File: src/rtl/program_loader.sv
// Byte-stream program loader: writes two 4-bit opcodes per data byte into instruction RAM
// and holds the CPU in reset while loading. Define PROGRAM_LOADER_CHECKSUM_EN for the trailing XOR checksum.
module program_loader #(
  parameter int ADDR_WIDTH   = 8,
  parameter int OPCODE_WIDTH = 4
) (
  input  logic                    clk,
  input  logic                    reset,
  input  logic                    start,
  input  logic [7:0]              rx_data,
  input  logic                    rx_valid,
  output logic                    rx_ready,
  output logic                    mem_we,
  output logic [ADDR_WIDTH-1:0]   mem_addr,
  output logic [OPCODE_WIDTH-1:0] mem_wdata,
  output logic                    cpu_hold,
  output logic                    done,
  output logic                    error
);

  localparam int unsigned MAX_LEN = 1 << (ADDR_WIDTH - 1);

  typedef enum logic [2:0] {
    IDLE,
    LEN,
    DATA,
    WR_HI,
    WR_LO,
`ifdef PROGRAM_LOADER_CHECKSUM_EN
    CHK,
`endif
    DONE,
    ERR
  } state_t;

  state_t                state, next;
  logic [ADDR_WIDTH-1:0] ptr;
  logic [7:0]            cnt;
  logic [7:0]            byte_q;
  logic                  xfer;
  logic                  len_bad;
`ifdef PROGRAM_LOADER_CHECKSUM_EN
  logic [7:0]            csum;
`endif

  assign xfer    = rx_valid && rx_ready;
  assign len_bad = (rx_data == 8'd0) || (32'(rx_data) > MAX_LEN);

  always_ff @(posedge clk or negedge reset) begin
    if (!reset) state <= IDLE;
    else        state <= next;
  end

  // done/error/cpu_hold decode straight from state, so reset clears them in the same cycle
  always_comb begin
    next      = state;
    rx_ready  = 1'b0;
    mem_we    = 1'b0;
    mem_addr  = '0;
    mem_wdata = '0;
    cpu_hold  = 1'b0;
    done      = 1'b0;
    error     = 1'b0;
    unique case (state)
      IDLE: begin
        if (start) next = LEN;
      end
      LEN: begin
        rx_ready = 1'b1;
        cpu_hold = 1'b1;
        if (xfer) next = len_bad ? ERR : DATA;
      end
      DATA: begin
        rx_ready = 1'b1;
        cpu_hold = 1'b1;
        if (xfer) next = WR_HI;
      end
      WR_HI: begin
        cpu_hold  = 1'b1;
        mem_we    = 1'b1;
        mem_addr  = ptr;
        mem_wdata = OPCODE_WIDTH'(byte_q[7:4]);
        next      = WR_LO;
      end
      WR_LO: begin
        cpu_hold  = 1'b1;
        mem_we    = 1'b1;
        mem_addr  = ptr + ADDR_WIDTH'(1);
        mem_wdata = OPCODE_WIDTH'(byte_q[3:0]);
`ifdef PROGRAM_LOADER_CHECKSUM_EN
        next      = (cnt != 8'd0) ? DATA : CHK;
`else
        next      = (cnt != 8'd0) ? DATA : DONE;
`endif
      end
`ifdef PROGRAM_LOADER_CHECKSUM_EN
      CHK: begin
        rx_ready = 1'b1;
        cpu_hold = 1'b1;
        if (xfer) next = (rx_data == csum) ? DONE : ERR;
      end
`endif
      DONE: begin
        done = 1'b1;
        if (start) next = LEN;
      end
      ERR: begin
        error    = 1'b1;
        cpu_hold = 1'b1;
        if (start) next = LEN;
      end
      default: next = IDLE;
    endcase
  end

  always_ff @(posedge clk or negedge reset) begin
    if (!reset) begin
      ptr    <= '0;
      cnt    <= '0;
      byte_q <= '0;
`ifdef PROGRAM_LOADER_CHECKSUM_EN
      csum   <= '0;
`endif
    end else begin
      case (state)
        IDLE, DONE, ERR: begin
          if (start) begin
            ptr  <= '0;
`ifdef PROGRAM_LOADER_CHECKSUM_EN
            csum <= '0;
`endif
          end
        end
        LEN: begin
          if (xfer) cnt <= rx_data;
        end
        DATA: begin
          if (xfer) begin
            byte_q <= rx_data;
            cnt    <= cnt - 8'd1;
`ifdef PROGRAM_LOADER_CHECKSUM_EN
            csum   <= csum ^ rx_data;
`endif
          end
        end
        WR_LO: begin
          ptr <= ptr + ADDR_WIDTH'(2);
        end
        default: ;
      endcase
    end
  end

endmodule

File: config.mk
export PLATFORM = asap7
export DESIGN_NAME = program_loader
export DESIGN_NICKNAME = d
export VERILOG_FILES = /design/src/rtl/program_loader.sv
export SDC_FILE = /design/constraint.sdc
export NUM_CORES = 1
export LEC_CHECK = 0
export BUFFER_PORTS_ARGS = -buffer_cell BUFx2_ASAP7_75t_R
export CAP_MARGIN = 0
export CORE_MARGIN = 3
export CORE_UTILIZATION = 62
export CORNER = BC
export DETAILED_ROUTE_END_ITERATION = 8
export GPL_TIMING_DRIVEN = 0
export PLACE_DENSITY = 0.87
export SLEW_MARGIN = 20
export SYNTH_ARGS = -nofsm -noshare
export SYNTH_HDL_FRONTEND = slang
export SYNTH_SLANG_ARGS = --single-unit
File: constraint.sdc
# times in ps, capacitances in fF
create_clock -name clk -period 450 [get_ports clk]
set_input_delay 90 -clock clk [delete_from_list [all_inputs] [get_ports clk]]
set_output_delay 90 -clock clk [all_outputs]
set_load 3 [all_outputs]
Word-level counts from Yosys, hierarchy flattened:

Cells that the tools add are included.

* word-level logic and storage cells: 50
* latch bits: 0
* memories kept: 0
* memory bits (read-only): 0
* bits in writable memories: 0
* register bits after elaboration: 27
* output and inout port bits: 17

* muxes and demuxes: 18
* bitwise gates (word level): 0
* order comparisons: 1
* reductions and logical operators: 15
* add/sub/neg operators: 3
* equality and inequality tests: 9
* div/mod/pow operators: 0
* shift operators: 0
* multipliers: 0

Operators by type and width (number)
* case mux 8 bit (2 select lines): 3
* 2-to-1 mux 8 bit: 3
* 2-to-1 mux 3 bit: 5
* case mux 3 bit (5 select lines): 1
* == test 3 bit (second input constant): 3
* adder 8 x 1 -> 8 bit (second input constant): 1
* adder 8 x 2 -> 8 bit (second input constant): 1
* greater-than comparator 8 bit (second input constant): 1
* zero test 8 bit: 1
* case mux 4 bit (2 select lines): 1
* nonzero test 8 bit: 1
* subtractor 8 x 1 -> 8 bit (second input constant): 1
* == test 3 x 2 -> 1 bit (second input constant): 2
* AND reduction 3 bit: 2
* 2-to-1 mux 1 bit: 5
* OR reduction 5 bit: 1
* != test 2 bit (second input constant): 2
* AND reduction 2 bit: 2
* nonzero test 2 bit: 2
* OR reduction 2 bit: 2
* == test 3 x 1 -> 1 bit (second input constant): 1
* zero test 3 bit: 1
* OR reduction 3 bit: 1
* != test 2 x 1 -> 1 bit (second input constant): 1
* 2 further kinds: 2

Depth between registers and ports, before layout:

Gate-level depths: netlist of the first run.

* depth in word-level cells: 6
* mapped depth: 7

Least setup slack after synthesis of the first run:

OpenSTA, ideal clock, no wires.

* path kind: register to output
* start point: register state[1]
* end point: output port mem_addr[1]
* slack: 211.5 ps
* arrival time: 148.5 ps
* stages on the path, launching flop included: 6
* cell sequence: DFFASRHQNx1 -> AND2x2 -> NAND2x1 -> BUFx3 -> AND2x4 -> NOR2x1

* cells in the longest elaborated chain, start to end: 2
* elaborated cells on any way between the ends: 3

Ends and longest elaborated chain
* start: declaration: line 36 `state_t state, next;`
* start signal: assignment: line 51 `else state <= next;`
* == test 3 bit or == test 3 x 2 -> 1 bit (tied branches): line 64 `unique case (state)`
* case mux 8 bit (2 select lines) *: line 64
* end: declaration: line 14 `output logic [ADDR_WIDTH-1:0] mem_addr,`

Every way passes the cells marked *; elsewhere a longest branch is shown, timed or not.

Final worst setup path of the first run:

* start point: register state[1]
* end point: output port mem_addr[5]

The elaborated chain is that of the path after synthesis.

==> summary.md, run 1 <==
## Place
• number of buffers added on ports: 27
• DP HPWL: 428 µm
• cell count after placement: 283
• final weighted congestion of routability-driven global placement: 0.526

## Critical path
• RR Startpoint: state[1]
• data required time of the critical path: 360 ps
• arrival time at the worst endpoint: 218 ps
• kind of capture point of the worst setup path: output pin
• Critical Path Start Type: flip-flop
• cell family with most CP delay: simple AND/OR/NAND/NOR gates
• Critical Path, Cell by Cell: AND2x2, NAND2x1, BUFx3, AND2x4, NOR2x1, BUFx2
• Slowest cell on crit path: DFFASRHQNx1_ASAP7_75t_R
• setup slack, reg-to-reg: 255 ps
• peak fanout along the critical path: 10
• Critical Setup Path Class: flip-flop to output pin
• worst reg2reg path endpoint: cnt[1]
• CP max stage delay: 61 ps
• path depth of the worst reg2reg path: 5
• sum of buffers and inverters on the critical path: 2

## Route
• DRC Markers: 0
• detailed-route wire length per cell: 1.84 µm
• Post-Route WL: 529 µm
• antenna-violating nets left: 0
• initial DRC count: 81
• first-pass detailed-route iteration total: 2
• via-per-instance ratio: 6.93
• total number of vias: 1,990

## Timing
• share of the clock period used by the worst path: 68.5%
• unrepaired setup endpoints after global routing: false
• Hold Vio Cnt, Final: 0
• achievable clock frequency: 3250 MHz
• final setup vio count: 0
• min cycle time layout: 308 ps
• max-slew violation count: 0
• total negative slack for setup checks: 0 ps
• pin slew with the least headroom to its limit: 86.1 ps
• tightest slew margin relative to the limit: 73.1%
• worst clock skew: 4.01 ps

## Clock network
• cts-stage hold buffer count: 0
• insertion delay of the later-clocked pin in the worst-skew pair: 38 ps
• Root Buffer Master: BUFx2_ASAP7_75t_R
• # H-tree levels: 1
• post-CTS setup buffer count: 0
• clock sink total: 26
• clock transition at the register clock pins on the worst setup and hold paths after CTS: 33 ps
• Post-CTS Resized: 0
• CTS max path bufs: 2
• TritonCTS clock tree: done
• clock buffers created by TritonCTS: 3

## Power
• share of power burned in combinational logic: 63.9%
• P_int: 0.000308 W
• reported leakage power: 15.0 nW
• total power divided by cell area: 18,500 nW/µm²
• Clock power frac: 6.7%
• share of total power in sequential cells: 29.3%
• Switching Fraction: 45.1%
• total power draw: 0.000561 W
• Psw: 0.000253 W
• peak supply drop: 6000 µV

## Status
• status: completed

## Min path
• depth of the worst hold-timing path: 1
• capture endpoint of the worst hold path: ptr[7]
• launch point of the worst hold path: ptr[7]
• Min-Delay Path Class: flip-flop to flip-flop

## Die
• initial cell density of the core: 67.9%
• y dimension of the die: 12.4 µm
• die width: 12.4 µm
• floorplan die area: 155 µm²
• Core Footprint: 37.8 µm²
• number of cell rows: 22
• number of top-level pins: 29

## Yosys
• total number of yosys warnings: 1
• Mean Syn Cell Area: 0.138 µm²
• Syn Std Cell Area: 25.7 µm²
• Synth area leader: DFFASRHQNx1_ASAP7_75t_R
• flops & latches, synth: 26
• cell types with the largest area share after synthesis: DFFASRHQNx1_ASAP7_75t_R 38%, NAND2x1_ASAP7_75t_R 5.4%, OA21x2_ASAP7_75t_R 5.2%, OAI21x1_ASAP7_75t_R 4.5%, AND3x1_ASAP7_75t_R 4.4%
• Cells after Synth: 187
• sequential area share after synthesis: 38.3%
• Cell variety after synth: 36
• fraction of post-synthesis cell area in the top cell type by area: 38.3%

## Job
• total of max-cap violations: 0

## Global route
• global-route wire length before repair: 870 µm
• global router's overall resource usage: 4.22%
• gr ovfl total: 0
• vias in the first global route: 1,794
• largest net degree at the start of global routing: 27

## Layout
• layout-stage area growth over the synthesis result: 18.0%
• number of non-filler instances in the completed layout: 287
• Nets: 256
• fraction of final layout cells sized beyond drive strength 1: 31.3%
• diode count: 0

==> cells by family (layout without fill, tap and decap cells) <==
| group | count (synthesis) | after routing | synth area share (%) |
|---|---|---|---|
| buffers and inverters | 31 | 62 | 9.07 |
| flip-flops | 26 | 26 | 38.3 |
| other | 1 | 26 | 0.170 |
| AO/OA/AOI/OAI | 58 | 58 | 26.2 |
| XOR/XNOR | 2 | 2 | 1.25 |
| AND/OR/NAND/NOR | 68 | 68 | 24.4 |
| adder cells (fa/ha/maj) | 1 | 1 | 0.510 |
==> worst max path at each step <==
stage          startpoint          end  slack (ps)  depth (start not counted)
6_report         state[1]  mem_addr[5]         142                          6
5_1_grt          state[1]  mem_addr[5]         133                          6
4_1_cts          state[1]  mem_addr[5]         142                          6
3_5_place_dp     state[1]  mem_addr[5]         189                          6
3_3_place_gp     state[1]  mem_addr[5]         189                          6
2_1_floorplan    state[1]  mem_addr[1]         212                          5
==> worst reg2reg max path, stage delays in order, from the launching register on <==
cell,delay (ps)
DFFASRHQNx1_ASAP7_75t_R,60
INVx1_ASAP7_75t_R,31
NAND2x1_ASAP7_75t_R,29
BUFx4f_ASAP7_75t_R,25
AO21x1_ASAP7_75t_R,18
AO32x1_ASAP7_75t_R,18
==> layout make-up <==
class,instances,area [µm²]
buffer,13,1.52
fill,186,7.49
inverter,18,0.816
timing repair buffer,27,1.97
clock inverter,1,0.0729
sequential,26,9.86
clock buffer,3,0.219
tie,26,1.14
tap,44,1.28
multi-input combinational,129,13.5
==> routing by layer <==
| layer | routed length, µm | GRT usage, % | part of all wire [%] |
|---|---|---|---|
| M2 | 185 | 9.71 | 35 |
| M3 | 246 | 7.84 | 47 |
| M4 | 66 | 1.18 | 12 |
| M5 | 31 | 1.84 | 5.9 |
| M6 | 0 | 0 | 0 |
| M7 | 0 | 0 | 0 |
==> registers in the layout (all words and copies together) (netlist names) <==
register  count
state         3
ptr           7
cnt           8
byte_q        8
==> power groups by stage <==
stage          logic (W)  registers (W)  clock network (W)
2_1_floorplan   0.000307       0.000163                  0
6_report        0.000358       0.000165          0.0000377
3_3_place_gp    0.000353       0.000166                  0
5_1_grt         0.000376       0.000167          0.0000405
3_5_place_dp    0.000359       0.000167                  0
4_1_cts         0.000360       0.000164          0.0000389
==> through the flow <==
step	hold slack [ps]	worst slack, ps	utilization, %	area, µm²
global placement	42.6	189	79.4	30.1
detailed placement	43.9	189	79.4	30.1
finish	44.2	142	80.2	30.4
CTS	44.5	142	80.2	30.4
global route	46.2	133	80.2	30.4
floorplan	41.4	212	-	26.8
==> synthesized netlist by cell type, drive strengths merged <==
cell type / instances
DFFASRHQN: 26
NOR2: 10
AO221: 1
NAND2: 16
XNOR2: 1
OA211: 3
AND5: 2
XOR2: 1
BUF: 13
OR5: 1
MAJ: 1
TIEHI: 1
NOR3: 1
OR4: 3
OAI22: 7
AND2: 7
AND4: 3
OR3: 9
AOI21: 3
AND3: 14
AO22: 4
AO32: 7
OR2: 2
OA21: 13
AO21: 8
AOI211: 2
OAI21: 10
INV: 18
==> cell usage in the layout (no fill, tap or decap), types with 4 or more instances in the layout <==
| master | n |
|---|---|
| AO32x1_ASAP7_75t_R | 7 |
| AO22x1_ASAP7_75t_R | 4 |
| BUFx6f_ASAP7_75t_R | 4 |
| BUFx2_ASAP7_75t_R | 34 |
| AND2x2_ASAP7_75t_R | 6 |
| OAI21x1_ASAP7_75t_R | 10 |
| DFFASRHQNx1_ASAP7_75t_R | 26 |
| NAND2x1_ASAP7_75t_R | 16 |
| OA21x2_ASAP7_75t_R | 13 |
| AO21x1_ASAP7_75t_R | 8 |
| AND3x1_ASAP7_75t_R | 13 |
| OAI22x1_ASAP7_75t_R | 7 |
| NOR2x1_ASAP7_75t_R | 10 |
| INVx1_ASAP7_75t_R | 16 |
| TIEHIx1_ASAP7_75t_R | 26 |
| OR3x1_ASAP7_75t_R | 8 |
Note: power is estimated with default switching activity, not from simulation.
==> run 2, diff against run 1 <==
--- a/config.mk
+++ b/config.mk
@@ -5,14 +5,15 @@
 export SDC_FILE = /design/constraint.sdc
 export NUM_CORES = 1
 export LEC_CHECK = 0
+export ABC_AREA = 1
 export BUFFER_PORTS_ARGS = -buffer_cell BUFx2_ASAP7_75t_R
 export CAP_MARGIN = 0
 export CORE_MARGIN = 3
-export CORE_UTILIZATION = 62
+export CORE_UTILIZATION = 52
 export CORNER = BC
 export DETAILED_ROUTE_END_ITERATION = 8
 export GPL_TIMING_DRIVEN = 0
-export PLACE_DENSITY = 0.87
+export PLACE_DENSITY = 0.78
 export SLEW_MARGIN = 20
 export SYNTH_ARGS = -nofsm -noshare
 export SYNTH_HDL_FRONTEND = slang
==> constraint.sdc (replaced) <==
# times in ps, capacitances in fF
create_clock -name clk -period 276 [get_ports clk]
set_input_delay 55.2 -clock clk [delete_from_list [all_inputs] [get_ports clk]]
set_output_delay 55.2 -clock clk [all_outputs]
set_load 3 [all_outputs]
==> run 2 against run 1 <==
Compared with the run above:
- sequential cell count is the same
- clock power grew 70%
- worst hold slack lost 25 ps
- die area grew 12%
- synthesized cell count grew 4.3%
- sequential power grew 59%
- setup slack lost 130 ps
- critical path type unchanged
- critical endpoint unchanged
==> summary.md, run 2 <==
## Yosys
• most frequent cells after synthesis: 26 x DFFASRHQNx1_ASAP7_75t_R, 25 x NOR2x1_ASAP7_75t_R, 24 x NAND2x1_ASAP7_75t_R, was 26 x DFFASRHQNx1_ASAP7_75t_R, 16 x INVx1_ASAP7_75t_R, 16 x NAND2x1_ASAP7_75t_R
• cell types with the largest area share after synthesis: DFFASRHQNx1_ASAP7_75t_R 37%, NOR2x1_ASAP7_75t_R 8.2%, NAND2x1_ASAP7_75t_R 7.8%, OAI21x1_ASAP7_75t_R 7.4%, AO21x1_ASAP7_75t_R 4.9%, was DFFASRHQNx1_ASAP7_75t_R 38%, NAND2x1_ASAP7_75t_R 5.4%, OA21x2_ASAP7_75t_R 5.2%, OAI21x1_ASAP7_75t_R 4.5%, AND3x1_ASAP7_75t_R 4.4%
• sequential area share after synthesis: 36.8%, was 38.3%
• most used flip-flop cell after synthesis: DFFASRHQNx1_ASAP7_75t_R, unchanged
• most common cell in the netlist: DFFASRHQNx1_ASAP7_75t_R, unchanged
• total number of yosys warnings: 1, unchanged
• Cell variety after synth: 28, was 36
• flops & latches, synth: 26, unchanged
• Syn Std Cell Area: 26.8 µm², was 25.7 µm²
• Synth area leader: DFFASRHQNx1_ASAP7_75t_R, unchanged
• Synth async-reset ratio: 100%, unchanged
• fraction of post-synthesis cell area in the top cell type by area: 36.8%, was 38.3%
• Mean Syn Cell Area: 0.137 µm², was 0.138 µm²
• Cells after Synth: 195, was 187

## Timing
• Hold Vio Cnt, Final: 0, unchanged
• Hold Worst Slack: 19.6 ps, was 44.2 ps
• min cycle time layout: 264 ps
• pin slew with the least headroom to its limit: 93.2 ps, was 86.1 ps
• max-slew violation count: 0, unchanged
• worst clock skew: 5.01 ps, was 4.01 ps
• unrepaired setup endpoints after global routing: false, unchanged
• share of the clock period used by the worst path: 95.6%
• tightest slew margin relative to the limit: 70.9%, was 73.1%
• final setup vio count: 0, unchanged
• achievable clock frequency: 3790 MHz

## Layout
• diode count: 0, unchanged
• number of non-filler instances in the completed layout: 303, was 287
• registers with the most flip-flops: byte_q: 8 flops, cnt: 8 flops, ptr: 7 flops, unchanged
• most common library cell in the layout ignoring fill and taps: BUFx2_ASAP7_75t_R, unchanged
• most frequent cells in the layout: 33 x BUFx2_ASAP7_75t_R, 26 x DFFASRHQNx1_ASAP7_75t_R, 26 x TIEHIx1_ASAP7_75t_R, 25 x NOR2x1_ASAP7_75t_R, 24 x NAND2x1_ASAP7_75t_R, was 34 x BUFx2_ASAP7_75t_R, 26 x DFFASRHQNx1_ASAP7_75t_R, 26 x TIEHIx1_ASAP7_75t_R, 16 x NAND2x1_ASAP7_75t_R, 16 x INVx1_ASAP7_75t_R
• layout-stage area growth over the synthesis result: 18.7%, was 18.0%
• fraction of final layout cells sized beyond drive strength 1: 30.0%, was 31.3%
• Nets: 266, was 256

## Critical path
• peak fanout along the critical path: 8, was 10
• RR Startpoint: state[1], unchanged
• arrival time at the worst endpoint: 209 ps, was 218 ps
• path depth of the worst reg2reg path: 9, was 5
• kind of capture point of the worst setup path: output pin, unchanged
• worst reg2reg path endpoint: cnt[7], was cnt[1]
• Critical Setup Path Class: flip-flop to output pin, unchanged
• setup slack, reg-to-reg: 72 ps, was 255 ps
• data required time of the critical path: 221 ps, was 360 ps
• Critical Path Start Type: flip-flop, unchanged

## Clock network
• clock transition at the register clock pins on the worst setup and hold paths after CTS: 34 ps, was 33 ps
• insertion delay of the later-clocked pin in the worst-skew pair: 39 ps, was 38 ps
• Root Buffer Master: BUFx2_ASAP7_75t_R, unchanged
• clock sink total: 26, unchanged
• TritonCTS clock tree: done, unchanged
• clock buffers created by TritonCTS: 3, unchanged
• CTS max path bufs: 2, unchanged
• # H-tree levels: 1, unchanged
• cts-stage hold buffer count: 0, unchanged

## Die
• number of top-level pins: 29, unchanged
• number of cell rows: 25, was 22
• die width: 13.2 µm, was 12.4 µm
• floorplan die area: 174 µm², was 155 µm²
• initial cell density of the core: 55.7%, was 67.9%
• y dimension of the die: 13.2 µm, was 12.4 µm
• Core Footprint: 48.1 µm², was 37.8 µm²

## Route
• detailed-route wire length per cell: 1.73 µm, was 1.84 µm
• via-per-instance ratio: 5.95, was 6.93
• DRC Markers: 0, unchanged
• routed length on M3: 252 µm, was 246 µm
• wire length the detailed router placed on M2: 199 µm, was 185 µm
• antenna-violating nets left: 0, unchanged
• total number of vias: 1,804, was 1,990
• first-pass detailed-route iteration total: 3, was 2
• Post-Route WL: 524 µm, was 529 µm
• initial DRC count: 37, was 81
• M4 Routed Length: 51 µm, was 66 µm

## Global route
• global-route wire length before repair: 840 µm, was 870 µm
• M4 routing resource usage after global routing: 1.54%, was 1.18%
• busiest grt layer: M2, unchanged
• vias in the first global route: 1,675, was 1,794
• GR Util M2: 7.88%, was 9.71%
• M3 global-route usage: 6.90%, was 7.84%
• global router's overall resource usage: 3.63%, was 4.22%
• gr ovfl total: 0, unchanged
• largest net degree at the start of global routing: 27, unchanged

## Status
• status: completed, unchanged

## Power
• total power divided by cell area: 29,600 nW/µm², was 18,500 nW/µm²
• reported leakage power: 15.8 nW, was 15.0 nW
• total power draw: 0.000942 W, was 0.000561 W
• peak supply drop: 5680 µV, was 6000 µV

## Place
• final weighted congestion of routability-driven global placement: 0.512, was 0.526
• number of buffers added on ports: 28, was 27
• cell count after placement: 298, was 283
• DP HPWL: 418 µm, was 428 µm

## Min path
• Min-Delay Path Class: primary input to asynchronous set/reset pin, was flip-flop to flip-flop

## Job
• total of max-cap violations: 0, unchanged

## run 2: cell count changes after synthesis, moves of 7 or more
| cell | change |
|---|---|
| AND3x1_ASAP7_75t_R | -8 |
| AO21x1_ASAP7_75t_R | +7 |
| AO32x1_ASAP7_75t_R | -7 |
| AOI21x1_ASAP7_75t_R | +8 |
| NAND2x1_ASAP7_75t_R | +8 |
| NOR2x1_ASAP7_75t_R | +15 |
| OAI21x1_ASAP7_75t_R | +7 |
| OR3x1_ASAP7_75t_R | -8 |
## run 2: layout make-up
class	instances	area, µm²
Inverter	23	1.27
Clock inverter	1	0.0729
Sequential cell	26	9.86
Fill cell	279	16.3
Buffer	5	0.671
Clock buffer	3	0.219
Tie cell	26	1.14
Tap cell	50	1.46
Timing Repair Buffer	29	2.13
Multi-Input combinational cell	140	15.0
## run 2: metal layers
| metal | part of all wire (%) | up-vias |
|---|---|---|
| M1 | - | 725 |
| M2 | 38 | 985 |
| M3 | 48 | 75 |
| M4 | 9.7 | 19 |
| M5 | 4.0 | 0 |
| M6 | 0 | 0 |
| M7 | 0 | - |
## run 2: power by group
group          internal [W]  switching (W)
Combinational      0.000244       0.000372
Sequential         0.000210      0.0000529
Clock             0.0000172      0.0000468
Total              0.000470       0.000472
## run 2: worst max-delay path by stage
stage / slack, ps / cells past startpoint / from / to
2_1_floorplan: 56 / 6 / state[1] / mem_addr[1]
3_3_place_gp: 37 / 7 / state[2] / mem_addr[1]
3_5_place_dp: 36 / 7 / state[2] / mem_addr[1]
4_1_cts: -0.3 / 6 / state[0] / mem_wdata[2]
5_1_grt: 5 / 7 / state[1] / mem_addr[5]
6_report: 12 / 7 / state[1] / mem_addr[5]
## run 2: kinds of logic after synthesis
group           Yosys count  synth area share [%]
compound gates           62                  25.5
xor+xnor                  3                  1.80
buf+inv                  28                  7.13
flops                    26                  36.8
other cells               1                 0.163
simple gates             75                  28.6
## run 2: timing repair
action | 4_1_cts | 5_1_grt
setup buffers | 1 | 0
pin swaps | 1 | 0
endpoints found under the setup margin | 12 | 12
resized for setup | 0 | 3
## run 2: worst max-delay path, cell delays in order, from the launching register on
cell and delay, ps:
DFFASRHQNx1_ASAP7_75t_R 53, BUFx12f_ASAP7_75t_R 20, AND2x2_ASAP7_75t_R 18, NAND2x2_ASAP7_75t_R 11, INVx3_ASAP7_75t_R 13, NOR2x2_ASAP7_75t_R 20
NOR2x1_ASAP7_75t_R 11, BUFx2_ASAP7_75t_R 19
## run 2: through the flow
stage	worst slack, ps	setup TNS (ps)	area (µm²)	util, %
6_report	12.1	0	31.8	66.1
5_1_grt	4.50	0	31.8	66.1
4_1_cts	-0.334	-0.334	31.8	66.0
3_5_place_dp	36.0	0	31.4	65.2
3_3_place_gp	36.7	0	31.4	65.2
2_1_floorplan	55.8	0	27.9	-
==> run 3, diff against run 2 <==
--- a/config.mk
+++ b/config.mk
@@ -9,11 +9,11 @@
 export BUFFER_PORTS_ARGS = -buffer_cell BUFx2_ASAP7_75t_R
 export CAP_MARGIN = 0
 export CORE_MARGIN = 3
-export CORE_UTILIZATION = 52
+export CORE_UTILIZATION = 58
 export CORNER = BC
 export DETAILED_ROUTE_END_ITERATION = 8
 export GPL_TIMING_DRIVEN = 0
-export PLACE_DENSITY = 0.78
+export PLACE_DENSITY = 0.82
 export SLEW_MARGIN = 20
 export SYNTH_ARGS = -nofsm -noshare
 export SYNTH_HDL_FRONTEND = slang
==> constraint.sdc (replaced) <==
# times in ps, capacitances in fF
create_clock -name clk -period 300 [get_ports clk]
set_input_delay 60 -clock clk [delete_from_list [all_inputs] [get_ports clk]]
set_output_delay 60 -clock clk [all_outputs]
set_load 3 [all_outputs]
==> run 3 against run 2 <==
Compared with the run above:
- worst hold slack better by 6.7 ps
- sequential cell count stayed put
- count of clock-buffer cells in the layout stayed put
- total power is 8.0% lower
- register-to-register slack better by 26 ps
- final area is 0.23% higher
- final cell count stayed put
- combinational power is 7.8% lower
- clock skew is 1.5 ps lower
- via count is 0.72% lower
- critical path depth is 1 lower
- global-route usage is 0.15 points higher
- critical endpoint is now mem_wdata[1]
- largest cell class unchanged
- highest routed layer unchanged
==> summary.md, run 3 (synthesis results as in run 2) <==
## Status
• status: completed, unchanged

## Clock network
• clock transition at the register clock pins on the worst setup and hold paths after CTS: 34 ps, about the same
• Root Buffer Master: BUFx2_ASAP7_75t_R, unchanged
• clock sink total: 26, unchanged
• TritonCTS clock tree: done, unchanged
• CTS max path bufs: 2, unchanged
• clock buffers created by TritonCTS: 3, unchanged
• # H-tree levels: 1, unchanged
• Post-CTS Resized: 0, unchanged
• insertion delay of the later-clocked pin in the worst-skew pair: 38 ps, was 39 ps

## Power
• Psw: 0.000431 W, was 0.000472 W
• total power draw: 0.000867 W, was 0.000942 W
• share of total power in sequential cells: 27.8%, was 27.9%
• Switching Fraction: 49.7%, was 50.1%
• total power divided by cell area: 27,200 nW/µm², was 29,600 nW/µm²
• share of power burned in combinational logic: 65.5%, was 65.4%
• peak supply drop: 4740 µV, was 5680 µV
• reported leakage power: 16.0 nW, was 15.8 nW
• Clock power frac: 6.7%, was 6.8%
• P_int: 0.000436 W, was 0.000470 W

## Layout
• total area of multi-input combinational cells: 15.0 µm², about the same
• fraction of final layout cells sized beyond drive strength 1: 29.4%, was 30.0%
• layout-stage area growth over the synthesis result: 19.0%, was 18.7%
• Sequential cell area: 9.86 µm², unchanged
• most frequent cells in the layout: 33 x BUFx2_ASAP7_75t_R, 26 x DFFASRHQNx1_ASAP7_75t_R, 26 x TIEHIx1_ASAP7_75t_R, 25 x NOR2x1_ASAP7_75t_R, 24 x NAND2x1_ASAP7_75t_R, unchanged
• Nets: 268, was 266
• diode count: 0, unchanged
• most common library cell in the layout ignoring fill and taps: BUFx2_ASAP7_75t_R, unchanged
• filler cell count in the final layout: 259, was 279
• registers with the most flip-flops: byte_q: 8 flops, cnt: 8 flops, ptr: 7 flops, unchanged

## Critical path
• kind of capture point of the worst setup path: output pin, unchanged
• arrival time at the worst endpoint: 220 ps, was 209 ps
• Critical Path Start Type: flip-flop, unchanged
• peak fanout along the critical path: 8, unchanged
• Critical Setup Path Class: flip-flop to output pin, unchanged
• data required time of the critical path: 240 ps, was 221 ps

## Timing
• worst clock skew: 3.48 ps, was 5.01 ps
• tightest slew margin relative to the limit: 72.6%, was 70.9%
• min cycle time layout: 280 ps
• Hold Vio Cnt, Final: 0, unchanged
• achievable clock frequency: 3580 MHz
• final setup vio count: 0, unchanged
• pin slew with the least headroom to its limit: 87.7 ps, was 93.2 ps
• unrepaired setup endpoints after global routing: false, unchanged
• total negative slack for setup checks: 0 ps, unchanged
• max-slew violation count: 0, unchanged
• share of the clock period used by the worst path: 93.2%

## Die
• number of cell rows: 24, was 25
• die width: 12.8 µm, was 13.2 µm
• initial cell density of the core: 61.2%, was 55.7%
• number of top-level pins: 29, unchanged
• y dimension of the die: 12.8 µm, was 13.2 µm
• floorplan die area: 164 µm², was 174 µm²
• Core Footprint: 43.7 µm², was 48.1 µm²

## Global route
• gr ovfl total: 0, unchanged
• global-route wire length before repair: 811 µm, was 840 µm
• global router's overall resource usage: 3.78%, was 3.63%
• largest net degree at the start of global routing: 27, unchanged
• vias in the first global route: 1,644, was 1,675

## Route
• DRC Markers: 0, unchanged
• initial DRC count: 24, was 37
• antenna-violating nets left: 0, unchanged
• first-pass detailed-route iteration total: 2, was 3
• via-per-instance ratio: 5.91, was 5.95
• detailed-route wire length per cell: 1.62 µm, was 1.73 µm
• Post-Route WL: 491 µm, was 524 µm
• total number of vias: 1,791, was 1,804

## Place
• DP HPWL: 402 µm, was 418 µm
• final weighted congestion of routability-driven global placement: 0.510, was 0.512
• number of buffers added on ports: 28, unchanged

## Job
• total of max-cap violations: 0, unchanged

## Min path
• Min-Delay Path Class: primary input to asynchronous set/reset pin, unchanged

run 3: final cells by class:
type | count | area share (%)
multi-input cells | 140 | 47.0
repair buffers | 31 | 7.23
clock inverters | 1 | 0.229
clock buffers | 3 | 0.686
well taps | 48 | 4.39
tie cells | 26 | 3.57
flip-flops and latches | 26 | 30.9
plain buffers | 5 | 2.10
inverters | 23 | 3.89
run 3: metrics by stage:
stage / hold WS, ps / util, % / std cells / worst slack [ps] / cell area, µm²
2_1_floorplan: 42.7 / - / 220 / 75.0 / 27.9
3_3_place_gp: 44.2 / 71.6 / 296 / 57.6 / 31.3
3_5_place_dp: 44.4 / 71.6 / 296 / 53.9 / 31.3
4_1_cts: 29.2 / 72.3 / 300 / 5.69 / 31.6
5_1_grt: 26.7 / 72.9 / 303 / 11.9 / 31.9
6_report: 26.3 / 72.9 / 303 / 20.4 / 31.9
run 3: final timing paths:
path | from | to | slack [ps] | cells after the start
max in group asynchronous | reset | byte_q[1] | 250 | 1
min | reset | state[0] | 26 | 1
max | state[0] | mem_wdata[1] | 20 | 6
max reg2reg | state[1] | cnt[7] | 98 | 9
min in group clk | rx_data[5] | cnt[5] | 34 | 3
min reg2reg | ptr[3] | ptr[3] | 45 | 1
run 3: repair_timing:
item                                    CTS  global route
setup buffers                             0             3
endpoints found under the setup margin    0             7
endpoints found under the hold margin     0             0
hold buffers                              0             0
run 3: layer usage:
layer	global-route usage, %	vias to the layer above	routed length (µm)
M7	0	-	0
M6	0	0	0
M5	0.909	0	13
M4	1.93	16	58
M3	7.07	74	225
M2	8.47	972	194
M1	-	729	-
run 3: worst max-delay path, cell delays in order, from the launching register on:
cell	delay [ps]
DFFASRHQNx1_ASAP7_75t_R	47
BUFx6f_ASAP7_75t_R	19
INVx1_ASAP7_75t_R	22
AND3x1_ASAP7_75t_R	34
INVx1_ASAP7_75t_R	24
OAI22x1_ASAP7_75t_R	13
BUFx2_ASAP7_75t_R	19
run 3: power by group through the flow:
stage / Combinational, W / Sequential (W) / Clock [W]
2_1_floorplan: 0.000487 / 0.000241 / 0
3_3_place_gp: 0.000561 / 0.000245 / 0
3_5_place_dp: 0.000565 / 0.000245 / 0
4_1_cts: 0.000566 / 0.000241 / 0.0000586
5_1_grt: 0.000597 / 0.000245 / 0.0000622
6_report: 0.000568 / 0.000241 / 0.0000581
